## src/rtl/divergence_stack_pkg.sv

```systemverilog
// ============================================================================
// Module  : divergence_stack_pkg
// Brief   : Shared encodings and entry layout for the SIMT reconvergence stack
// Revision: 1.0
// ============================================================================
`default_nettype none

package divergence_stack_pkg;

    localparam int unsigned DS_SP_PER_MP   = 8;
    localparam int unsigned DS_PC_WIDTH    = 32;
    localparam int unsigned DS_STACK_DEPTH = 8;

    // Branch evaluator outcome encoding (2'b11 is unused and never pushes)
    localparam logic [1:0] DIV_SPLIT = 2'b00;
    localparam logic [1:0] DIV_NONE  = 2'b01;
    localparam logic [1:0] DIV_ALL   = 2'b10;

    typedef struct packed {
        logic [DS_PC_WIDTH-1:0]  reconv_pc;
        logic [DS_SP_PER_MP-1:0] orig_mask;
        logic [DS_SP_PER_MP-1:0] nt_mask;
        logic [DS_PC_WIDTH-1:0]  nt_pc;
    } stack_entry_t;

endpackage

`default_nettype wire

```

## src/rtl/divergence_stack_mem.sv

```systemverilog
// ============================================================================
// Module  : divergence_stack_mem
// Brief   : Entry register file with write, phase-set and top-read ports
// Revision: 1.0
// ============================================================================
`default_nettype none

module divergence_stack_mem
    import divergence_stack_pkg::*;
#(
    parameter int unsigned STACK_DEPTH = DS_STACK_DEPTH,
    parameter int unsigned AW          = (STACK_DEPTH > 1) ? $clog2(STACK_DEPTH) : 1
) (
    input  logic          clk,
    input  logic          rst_n,
    input  logic          wr_en,
    input  logic [AW-1:0] wr_idx,
    input  stack_entry_t  wr_entry,
    input  logic          phase_set,
    input  logic [AW-1:0] phase_idx,
    input  logic [AW-1:0] rd_idx,
    output stack_entry_t  rd_entry,
    output logic          rd_phase
);

    stack_entry_t           entries_q [STACK_DEPTH];
    stack_entry_t           entries_d [STACK_DEPTH];
    logic [STACK_DEPTH-1:0] phase_q;
    logic [STACK_DEPTH-1:0] phase_d;

    always_comb begin
        entries_d = entries_q;
        phase_d   = phase_q;
        // A freshly written entry always starts on its taken path
        if (wr_en) begin
            entries_d[wr_idx] = wr_entry;
            phase_d[wr_idx]   = 1'b0;
        end
        if (phase_set) begin
            phase_d[phase_idx] = 1'b1;
        end
    end

    always_ff @(posedge clk) begin
        if (!rst_n) begin
            phase_q <= '0;
        end else begin
            phase_q <= phase_d;
        end
    end

    // Payload needs no reset: an entry is only read once it has been written
    always_ff @(posedge clk) begin
        entries_q <= entries_d;
    end

    assign rd_entry = entries_q[rd_idx];
    assign rd_phase = phase_q[rd_idx];

endmodule

`default_nettype wire

```

## src/rtl/divergence_stack.sv

```systemverilog
// ============================================================================
// Module  : divergence_stack
// Brief   : Per-MP SIMT reconvergence stack driving fetch redirects
// Revision: 1.0
// ============================================================================
`default_nettype none

module divergence_stack
    import divergence_stack_pkg::*;
#(
    parameter int unsigned SP_PER_MP   = DS_SP_PER_MP,
    parameter int unsigned PC_WIDTH    = DS_PC_WIDTH,
    parameter int unsigned STACK_DEPTH = DS_STACK_DEPTH,
    localparam int unsigned DW         = $clog2(STACK_DEPTH + 1),
    localparam int unsigned AW         = (STACK_DEPTH > 1) ? $clog2(STACK_DEPTH) : 1
) (
    input  logic                 clk,
    input  logic                 rst_n,
    input  logic                 br_valid,
    input  logic [1:0]           diverging,
    input  logic [SP_PER_MP-1:0] cur_mask,
    input  logic [SP_PER_MP-1:0] stack_mask,
    input  logic [PC_WIDTH-1:0]  not_taken_pc,
    input  logic [PC_WIDTH-1:0]  reconv_pc,
    input  logic                 pc_valid,
    input  logic [PC_WIDTH-1:0]  cur_pc,
    output logic                 restore_valid,
    output logic [PC_WIDTH-1:0]  restore_pc,
    output logic [SP_PER_MP-1:0] restore_mask,
    output logic [DW-1:0]        depth,
    output logic                 empty,
    output logic                 full,
    output logic                 overflow
);

    logic [DW-1:0]        depth_q, depth_d;
    logic                 empty_q, empty_d;
    logic                 full_q, full_d;
    logic                 overflow_q, overflow_d;
    logic                 restore_valid_q, restore_valid_d;
    logic [PC_WIDTH-1:0]  restore_pc_q, restore_pc_d;
    logic [SP_PER_MP-1:0] restore_mask_q, restore_mask_d;

    logic                 wr_en;
    logic                 phase_set;
    logic [AW-1:0]        top_idx;
    logic [AW-1:0]        wr_idx;
    stack_entry_t         wr_entry;
    stack_entry_t         top_entry;
    logic                 top_phase;
    logic                 match;
    logic                 push_req;

    assign top_idx  = AW'(depth_q - DW'(1));
    assign wr_idx   = AW'(depth_q);
    assign wr_entry = '{reconv_pc: reconv_pc, orig_mask: cur_mask,
                        nt_mask: stack_mask, nt_pc: not_taken_pc};

    divergence_stack_mem #(
        .STACK_DEPTH (STACK_DEPTH),
        .AW          (AW)
    ) u_mem (
        .clk       (clk),
        .rst_n     (rst_n),
        .wr_en     (wr_en),
        .wr_idx    (wr_idx),
        .wr_entry  (wr_entry),
        .phase_set (phase_set),
        .phase_idx (top_idx),
        .rd_idx    (top_idx),
        .rd_entry  (top_entry),
        .rd_phase  (top_phase)
    );

    // Only the top entry can reconverge; a redirect squashes any branch in the same cycle
    assign match    = pc_valid && !empty_q && (cur_pc == top_entry.reconv_pc);
    assign push_req = br_valid && (diverging == DIV_SPLIT) && !match;

    always_comb begin
        depth_d         = depth_q;
        overflow_d      = overflow_q;
        restore_valid_d = 1'b0;
        restore_pc_d    = restore_pc_q;
        restore_mask_d  = restore_mask_q;
        wr_en           = 1'b0;
        phase_set       = 1'b0;

        if (match) begin
            restore_valid_d = 1'b1;
            if (!top_phase) begin
                restore_pc_d   = top_entry.nt_pc;
                restore_mask_d = top_entry.nt_mask;
                phase_set      = 1'b1;
            end else begin
                restore_pc_d   = top_entry.reconv_pc;
                restore_mask_d = top_entry.orig_mask;
                depth_d        = depth_q - DW'(1);
            end
        end else if (push_req) begin
            if (full_q) begin
                overflow_d = 1'b1;
            end else begin
                wr_en   = 1'b1;
                depth_d = depth_q + DW'(1);
            end
        end

        empty_d = (depth_d == '0);
        full_d  = (depth_d == DW'(STACK_DEPTH));
    end

    always_ff @(posedge clk) begin
        if (!rst_n) begin
            depth_q         <= '0;
            empty_q         <= 1'b1;
            full_q          <= 1'b0;
            overflow_q      <= 1'b0;
            restore_valid_q <= 1'b0;
            restore_pc_q    <= '0;
            restore_mask_q  <= '0;
        end else begin
            depth_q         <= depth_d;
            empty_q         <= empty_d;
            full_q          <= full_d;
            overflow_q      <= overflow_d;
            restore_valid_q <= restore_valid_d;
            restore_pc_q    <= restore_pc_d;
            restore_mask_q  <= restore_mask_d;
        end
    end

    assign depth         = depth_q;
    assign empty         = empty_q;
    assign full          = full_q;
    assign overflow      = overflow_q;
    assign restore_valid = restore_valid_q;
    assign restore_pc    = restore_pc_q;
    assign restore_mask  = restore_mask_q;

endmodule

`default_nettype wire

```

## config.mk

```make
export PLATFORM = ihp-sg13g2
export DESIGN_NAME = divergence_stack
export DESIGN_NICKNAME = d
export VERILOG_FILES = /design/src/rtl/divergence_stack_pkg.sv /design/src/rtl/divergence_stack_mem.sv /design/src/rtl/divergence_stack.sv
export SDC_FILE = /design/constraint.sdc
export NUM_CORES = 1
export LEC_CHECK = 0
export BUFFER_PORTS_ARGS = -buffer_cell sg13g2_buf_2
export CORE_ASPECT_RATIO = 0.5
export CORE_MARGIN = 20
export CORE_UTILIZATION = 25
export CTS_CLUSTER_DIAMETER = 50
export DETAILED_ROUTE_END_ITERATION = 8
export SYNTH_ARGS = -nofsm -noshare
export SYNTH_HDL_FRONTEND = slang
export SYNTH_SLANG_ARGS = --single-unit
```

## constraint.sdc

```tcl
create_clock -name clk -period 2.9 [get_ports clk]
set_input_delay 0 -clock clk [delete_from_list [all_inputs] [get_ports clk]]
set_output_delay 0 -clock clk [all_outputs]
set_load 0.05 [all_outputs]
```

==> reports/results.ini, run 1 <==
[global_routing]
grt_pass1_vias = 23000
grt_max_degree = 17
grt.overflow.total = 0
track_usage = 0.0552
grt_pass1_wl_um = 186000
antenna_found_initial = 4

[yosys]
synth_seq_cells = 696
synth_area_leader_cell = dfrbpq_1
synth.area.top_cells = dfrbpq_1, mux2_1, mux4_1, buf_16, buf_1
ys_warn_count = 1
seq_area_frac_synth = 0.554
yosysUniqueCellTypes = 35
avgSynthCellArea_sq_um = 26.1
synth-main-ff-cell = dfrbpq_1
syn_area_sq_um = 61600
synthCells = 2361
synth_top_area_frac = 0.554

[setup_path]
worstPathRequired_ns = 3.17
endpoint_kind = register
crit_family = buffers and inverters
worstSetupPathType = reg2reg
cp.arrival_ns = 3.09
path_cells = buf_8 > buf_8 > buf_4 > buf_1 > mux4_1 > xnor2_1 > nand4_1 > a221oi_1 > nand4_1 > or4_1 > buf_2 > nand2_1 > buf_4 > buf_2 > mux2_1
slowest_stage = or4_1
startpoint_type = register
cp_num_buf_inv = 7
critPathMaxStageDelay_ns = 0.30
cp_max_fo = 8

[routing]
metal4WireLength_um = 2670
drc_errors = 0
drt_iter0_drc = 969
route.metal3.wl_um = 52200
drt_first_pass_iters = 4
final_antenna_net_count = 0
finalWirelength_um = 126000
wl_metal2_um = 71400
vias_per_cell = 5.83
num_vias = 21200
wire_per_inst_um = 34.8

[timing]
hold_ws_ns = 0.120
fmax_mhz = 354
relSlewSlack = 0.835
drv_fanout = 1
slew_violations = 0
tightestPinTransition_ns = 0.414
setup_slack_ns = 0.0770
skew_ns = 0.0170
hold_viol = 0
period_needed_ns = 2.82
finalCritPeriodShare = 0.973
setup_viol = 0

[power_and_ir_drop]
total_power_mw = 28.4
p_per_area_nw_per_um2 = 359
peakVddDrop_uv = 4990
power_leakage_nw = 11000

[clocking]
cts_tree = built
clk_latency_ns = 0.41
clockBufferDepth = 4
htreeDepth = 5
root_buffer = buf_16
clk_pin_slew_ns = 0.02
cts_buffers = 165
cts.sinks = 696

[die]
nWellTaps = 0
num_rows = 92
die_h_um = 391
io_pins = 166
start_util = 0.252
die_w_um = 742
dieArea_sq_um = 290000
coreArea_sq_um = 244000

[hold_path]
hold_class = in2reg

[placement]
gp_congestion = 0.465
dp_slack_ns = -0.112
io_buffers = 165
dp_hpwl_um = 96200

[finish]
area_growth_pct = 28.5
fin_nets = 3667
antenna_cells = 0
drive_above_1_share = 0.160

[status]
status = finished, violations left
violations = fanout limit

[flow_run]
max_cap_viol_count = 0

synth_stat cells, types with 21 or more instances:
cell      number
nor2_1        39
mux2_1       725
buf_8         35
dfrbpq_1     696
buf_4         29
a21oi_1       91
nand2b_1      34
nand2_1      110
xnor2_1       21
xor2_1        25
buf_16        35
o21ai_1       52
buf_1        131
buf_2         31
and2_1        23
mux4_1       136
worst paths after layout:
| path | startpoint | to | slack, ns | cells after the start |
|---|---|---|---|---|
| worst max-delay path | depth[1]$_SDFF_PN0_ | u_mem.entries_q[2]$_DFFE_PP_ | 0.08 | 15 |
| worst min-delay path | rst_n | empty$_SDFF_PN1_ | 0.12 | 3 |
| worst max register to register | depth[1]$_SDFF_PN0_ | u_mem.entries_q[2]$_DFFE_PP_ | 0.08 | 15 |
| worst min register to register | overflow$_SDFFE_PN0P_ | overflow$_SDFFE_PN0P_ | 0.29 | 2 |
state kept, by name, indices dropped and copies added (netlist names):
register	cells
u_mem.entries_q	640
restore_pc	32
restore_mask	8
u_mem.phase_q	8
depth	4
empty	1
full	1
overflow	1
restore_valid	1
layout make-up:
class                           instances  area, sq um
Sequential cell                       696        34100
Multi-Input combinational cell       1383        23300
Tie cell                              696         5050
Inverter                               20          109
Timing Repair Buffer                  587         7680
Fill cell                           15000       165000
Clock inverter                         55          377
Clock buffer                          195         8520
metal layers:
| metal | vias to the layer above | track usage | part of all wire |
|---|---|---|---|
| Metal1 | 11000 | - | - |
| Metal2 | 9869 | 0.142 | 0.57 |
| Metal3 | 294 | 0.0833 | 0.41 |
| Metal4 | 10 | 0.00130 | 0.021 |
| Metal5 | - | 0 | 0.00057 |
through the flow:
stage	instance area (sq um)	cells	utilization	setup TNS, ns
6_report	79200	3632	0.325	0
5_1_grt	79200	3632	0.325	-0.0461
4_1_cts	79000	3619	0.324	0
3_5_place_dp	68700	3284	0.282	-5.69
3_3_place_gp	68700	3284	0.282	-2.81
2_1_floorplan	66600	3056	-	0
what timing repair did:
item                                   in CTS  in global routing
setup buffers                               2                 13
endpoints found under the hold margin     647                  0
pin swaps                                   3                 13
hold buffers                               83                  0
setup endpoints to repair                 290                618
resized for setup                           2                 19
cell families (layout without fill, tap and decap cells):
family / count (synthesis) / in the layout / share of synthesized area
muxes: 861 / 861 / 0.298
DFF: 696 / 696 / 0.554
and+or+nand+nor: 295 / 295 / 0.0410
buffers and inverters: 281 / 857 / 0.0678
AOI/OAI and AO/OA: 181 / 181 / 0.0288
xor gates and xnor gates: 46 / 46 / 0.0108
other: 1 / 696 / 0.000118
worst reg2reg max path, stage delays in order, from the launching register on:
cell and delay [ns]:
dfrbpq_1 0.23, buf_8 0.12, buf_8 0.11, buf_4 0.14
buf_1 0.13, mux4_1 0.19, xnor2_1 0.19, nand4_1 0.18
a221oi_1 0.18, nand4_1 0.17, or4_1 0.30, buf_2 0.14
nand2_1 0.10, buf_4 0.18, buf_2 0.16, mux2_1 0.18
cells in the final DEF (no fill, tap or decap), drive strengths merged, types with 10 or more instances in the layout:
master	instances
nor2b	16
tiehi	696
xor2	25
xnor2	21
nand3b	10
mux4	136
dfrbpq	696
nor3	20
nand3	11
nor2	40
a221oi	16
a22oi	20
mux2	725
nand2b	34
nand2	110
o21ai	52
and2	23
buf	699
dlygate4sd3	83
a21oi	91
inv	75
report_power, final:
group	total (mW)	switching, mW	internal, mW
clock network	13.2	3.76	9.48
logic	1.24	0.558	0.677
registers	13.9	0.198	13.7
total	28.4	4.52	23.9
Power figures use the tool's default switching activity.
==> run 2: changes to the inputs <==
--- a/config.mk
+++ b/config.mk
@@ -5,6 +5,7 @@
 export SDC_FILE = /design/constraint.sdc
 export NUM_CORES = 1
 export LEC_CHECK = 0
+export ABC_AREA = 1
 export BUFFER_PORTS_ARGS = -buffer_cell sg13g2_buf_2
 export CORE_ASPECT_RATIO = 0.5
 export CORE_MARGIN = 20
==> reports/results.ini, run 2 <==
[yosys]
yosysMostFrequentCell = nand2_1
synth.area.top_cells = dfrbpq_1, nand2_1, o21ai_1, buf_8, a22oi_1
synth_seq_cells = 696
synth-main-ff-cell = dfrbpq_1
syn_area_sq_um = 60900
synth_common_cells = nand2_1, o21ai_1, dfrbpq_1
synth_compound_area_frac = 0.157
synth-xor-area-share = 0.000953
synth_comb_area_leader = simple AND/OR/NAND/NOR gates
synth_top_area_frac = 0.560
synthCells = 3698
yosys.area_share.simple = 0.196
seq_area_frac_synth = 0.560
yosysUniqueCellTypes = 33
muxShareOfSynthArea = 0
avgSynthCellArea_sq_um = 16.5
ys_warn_count = 1
synth_area_leader_cell = dfrbpq_1

[finish]
seq_area_sq_um = 34100
layout_commonest_cell = nand2_1
multi_input_area_sq_um = 21600
area_growth_pct = 24.6
fin_nets = 5092
mostFrequentLayoutCells = nand2_1, o21ai_1, tiehi, dfrbpq_1, buf_1
largest_reg_flops = 640
drive_above_1_share = 0.113
top_register = u_mem.entries_q
n_fill_cell = 15700
finalInstanceArea_sq_um = 75900
antenna_cells = 0
postLayoutCoreUtil = 0.316

[routing]
drc_errors = 0
final_antenna_net_count = 0
drt_iter0_drc = 1738
drt_first_pass_iters = 5
wire_per_inst_um = 28.9
vias_per_cell = 5.70
num_vias = 28700
finalWirelength_um = 146000

[die]
nWellTaps = 0
die_h_um = 389
die_w_um = 738
coreArea_sq_um = 240000
io_pins = 166
num_rows = 91
start_util = 0.254
dieArea_sq_um = 287000

[timing]
tightestPinTransition_ns = 0.323
slew_violations = 0
finalCritPeriodShare = 0.941
relSlewSlack = 0.871
drv_fanout = 1
fmax_mhz = 366
hold_ws_ns = 0.0436
fin_tns_setup_ns = 0
hold_viol = 0
skew_ns = 0.00987
setup_viol = 0
period_needed_ns = 2.73

[hold_path]
hp-start = cur_mask[7]
whs_path_depth = 3
hold_class = in2reg

[setup_path]
slowest_stage = nor2_1
r2r_setup_slack_ns = 0.17
cp-endpoint = restore_pc[13]$_SDFFE_PN0P_
r2r-start = depth[1]$_SDFF_PN0_
worstPathRequired_ns = 3.13
critPathMaxStageDelay_ns = 0.28
rr_worst_depth = 19
crit_start = depth[1]$_SDFF_PN0_
endpoint_kind = register
worstSetupPathType = reg2reg
cp_max_fo = 8
crit_path_frequent_cell = nand2_1
r2r-end = restore_pc[13]$_SDFFE_PN0P_
cp.arrival_ns = 2.96
path_cells = buf_2 > nand2_2 > inv_4 > buf_8 > buf_1 > nand2_1 > nor2b_1 > nand2_1 > nand2_2 > nand2_1 > nand2_1 > nor3_1 > nand2_1 > nor2b_1 > nand3_1 > buf_1 > nor2_1 > a221oi_1 > nor2_1
startpoint_type = register

[global_routing]
grt_pass1_wl_um = 213000
track_usage = 0.0635
grt_pass1_vias = 28300
antenna_found_initial = 0
grt_max_degree = 17
grt.overflow.total = 0

[status]
status = finished, violations left
violations = fanout limit

[power_and_ir_drop]
p_per_area_nw_per_um2 = 347
power_leakage_nw = 10700
total_power_mw = 26.3
peakVddDrop_uv = 27700

[placement]
dpl_cell_area_sq_um = 67800
dp_hpwl_um = 113000
io_buffers = 165
gp_congestion = 0.468

[clocking]
htreeDepth = 4
cts_tree = built
clk_latency_ns = 0.36
cts.sinks = 696
clk_pin_slew_ns = 0.02
root_buffer = buf_16
cts_buffers = 126
clockBufferDepth = 3

[flow_run]
max_cap_viol_count = 0

## run 2: cell types whose count changed after synthesis, moves of 44 or more
cell     previous run  this run
o21ai_1            52       770
mux2_1            725         0
mux4_1            136         0
a22oi_1            20       141
buf_4              29        73
buf_1             131        55
buf_8              35       102
inv_1              20       167
nand3_1            11        99
nor2_1             39       102
nand2_1           110      1159
## run 2: final cells by class
cell class	instances	area share
clock buffers	146	0.0844
clock inverters	49	0.00445
inverters	174	0.0131
multi-input cells	2559	0.284
flip-flops and latches	696	0.449
tie cells	696	0.0666
repair buffers	721	0.0977
## run 2: cells by family (layout without fill, tap and decap cells)
logic type / after synthesis / in the layout
AND/OR/NAND/NOR: 1547 / 1547
AO/OA/AOI/OAI: 1008 / 1008
flip-flops: 696 / 696
buffers and inverters: 442 / 1090
XOR/XNOR: 4 / 4
other: 1 / 696
## run 2: metrics by stage
stage	setup slack (ns)	cells
after CTS	0.0150	5035
after floorplan	0.663	4393
after global placement	-0.0146	4764
after detailed placement	-0.0273	4764
final	0.170	5041
after global routing	-0.000129	5041
## run 2: how the worst min path moves through the flow
stage	to	slack (ns)
after floorplan	overflow$_SDFFE_PN0P_	0.20
after global placement	u_mem.entries_q[169]$_DFFE_PP_	0.27
after global routing	u_mem.entries_q[47]$_DFFE_PP_	0.02
after CTS	u_mem.entries_q[47]$_DFFE_PP_	0.0007
after detailed placement	u_mem.entries_q[169]$_DFFE_PP_	0.28
final	u_mem.entries_q[607]$_DFFE_PP_	0.04
## run 2: what timing repair did
item,4_1_cts,5_1_grt
resized for setup,2,21
endpoints found under the setup margin,3,570
hold buffers,76,2
setup buffers,0,4
pin swaps,0,1
endpoints found under the hold margin,522,3
## run 2: where the power goes
| part | total, mW | switching, mW | internal (mW) |
|---|---|---|---|
| combinational | 1.54 | 0.986 | 0.557 |
| clock | 10.4 | 3.29 | 7.12 |
| sequential | 14.4 | 0.287 | 14.1 |
| total | 26.3 | 4.57 | 21.8 |
## run 2: worst max-delay path: cells and delay by family (launching register included)
family / cells / cell delay (ns)
AND/OR/NAND/NOR: 13 / 1.62
AO/OA/AOI/OAI: 1 / 0.09
buffers and inverters: 5 / 0.65
flip-flops: 1 / 0.24
## run 2: routing by layer
layer	global-route usage	routed length (um)	part of all wire
Metal2	0.161	78200	0.54
Metal3	0.0971	60700	0.42
Metal4	0.00224	6660	0.046
Metal5	0	42	0.00029
==> run 3: changes to the inputs <==
--- a/config.mk
+++ b/config.mk
@@ -12,6 +12,7 @@
 export CORE_UTILIZATION = 25
 export CTS_CLUSTER_DIAMETER = 50
 export DETAILED_ROUTE_END_ITERATION = 8
+export HOLD_SLACK_MARGIN = 0.06
 export SYNTH_ARGS = -nofsm -noshare
 export SYNTH_HDL_FRONTEND = slang
 export SYNTH_SLANG_ARGS = --single-unit
==> reports/results.ini, run 3 (synthesized netlist as in run 2, its figures left out) <==
[finish]
area_growth_pct = 24.7
mostFrequentLayoutCells = nand2_1, o21ai_1, tiehi, dfrbpq_1, buf_1
finalInstanceArea_sq_um = 76000
multi_input_area_sq_um = 21600
largest_reg_flops = 640
drive_above_1_share = 0.113
layout_commonest_cell = nand2_1
fin_nets = 5096
n_fill_cell = 15700
seq_area_sq_um = 34100
antenna_cells = 0
top_register = u_mem.entries_q

[clocking]
cts_tree = built
clk_latency_ns = 0.36
cts_buffers = 126
root_buffer = buf_16
clockBufferDepth = 3
htreeDepth = 4
clk_pin_slew_ns = 0.02
cts.sinks = 696

[die]
die_h_um = 389
die_w_um = 738
num_rows = 91
start_util = 0.254
coreArea_sq_um = 240000
io_pins = 166
nWellTaps = 0
dieArea_sq_um = 287000

[placement]
gp_congestion = 0.468
dp_hpwl_um = 113000
dpl_cell_area_sq_um = 67800
io_buffers = 165

[setup_path]
cp_num_buf_inv = 6
path_cells = inv_2 > nand2_1 > nand2_2 > buf_2 > buf_2 > nor2b_1 > nand2_1 > nand2_2 > nand2_1 > nand2_1 > nor2_1 > nand2_1 > nor2_2 > nand2_1 > nor2_2 > nor3_2 > nand2_1 > buf_8 > buf_8 > buf_1 > o21ai_1
cp_max_fo = 8
slowest_stage = dfrbpq_1
worstPathRequired_ns = 3.11
critPathMaxStageDelay_ns = 0.29
endpoint_kind = register
crit_family = simple AND/OR/NAND/NOR gates
cp.arrival_ns = 2.95
worstSetupPathType = reg2reg
crit_path_frequent_cell = nand2_1
startpoint_type = register

[global_routing]
grt_pass1_vias = 28300
grt_max_degree = 17
grt.overflow.total = 0
antenna_found_initial = 0
grt_pass1_wl_um = 214000
track_usage = 0.0636

[routing]
finalWirelength_um = 146000
drt_iter0_drc = 1879
final_antenna_net_count = 0
wire_per_inst_um = 28.9
vias_per_cell = 5.70
num_vias = 28700
drt_first_pass_iters = 5
drc_errors = 0

[status]
status = finished, violations left
violations = fanout limit

[timing]
hold_viol = 0
slew_violations = 0
relSlewSlack = 0.871
finalCritPeriodShare = 0.944
fmax_mhz = 365
hold_ws_ns = 0.280
fin_tns_setup_ns = 0
period_needed_ns = 2.74
tightestPinTransition_ns = 0.324
skew_ns = 0.0103
drv_fanout = 1
setup_viol = 0
rsz0062_at_grt = true

[power_and_ir_drop]
total_power_mw = 26.4
p_per_area_nw_per_um2 = 347
power_leakage_nw = 10700
peakVddDrop_uv = 27700

[flow_run]
max_cap_viol_count = 0

[hold_path]
hold_class = in2reg

run 3: final timing paths:
check	from	end	slack, ns	depth (start not counted)
hold / removal	diverging[1]	depth[2]$_SDFF_PN0_	0.28	9
setup reg to reg	depth[2]$_SDFF_PN0_	u_mem.entries_q[276]$_DFFE_PP_	0.16	21
hold reg to reg	u_mem.entries_q[169]$_DFFE_PP_	u_mem.entries_q[169]$_DFFE_PP_	0.28	2
setup / recovery	depth[2]$_SDFF_PN0_	u_mem.entries_q[276]$_DFFE_PP_	0.16	21
run 3: stage by stage:
stage	util	setup WS [ns]	instances
floorplan	-	0.663	4393
global placement	0.282	-0.0146	4764
detailed placement	0.282	-0.0273	4764
CTS	0.316	0.0150	5042
global route	0.316	-0.00610	5045
finish	0.316	0.162	5045
run 3: repair_timing:
action | CTS | global route
pin swaps | 0 | 1
endpoints found under the hold margin | 650 | 0
endpoints found under the setup margin | 3 | 571
setup buffers | 0 | 3
hold buffers | 83 | 0
gates resized for setup | 2 | 19
run 3: worst reg2reg max path, delay by kind of cell (launching register included):
kind                   cells  stage delay, ns
AND/OR/NAND/NOR           14            1.34
flip-flops                 1            0.29
buffers and inverters      6            0.82
AO/OA/AOI/OAI              1            0.14
run 3: layout make-up:
type                            instances  area share
Timing Repair Buffer                  725      0.0986
Inverter                              174      0.0131
Sequential cell                       696       0.449
Multi-Input combinational cell       2559       0.284
Clock buffer                          146      0.0843
Clock inverter                         49     0.00444
Tie cell                              696      0.0665
run 3: power breakdown:
group / switching, mW / total, mW / internal [mW]
combinational: 0.987 / 1.55 / 0.561
clock: 3.30 / 10.4 / 7.12
sequential: 0.287 / 14.4 / 14.1
run 3: metal layers:
metal   wire (um)  up-vias  global-route usage  share of wire
Metal5         75        -                   0        0.00051
Metal4       6640       10             0.00261          0.045
Metal3      60800      718              0.0972           0.42
Metal2      78400    13200               0.161           0.54
Metal1          -    14800                   -              -
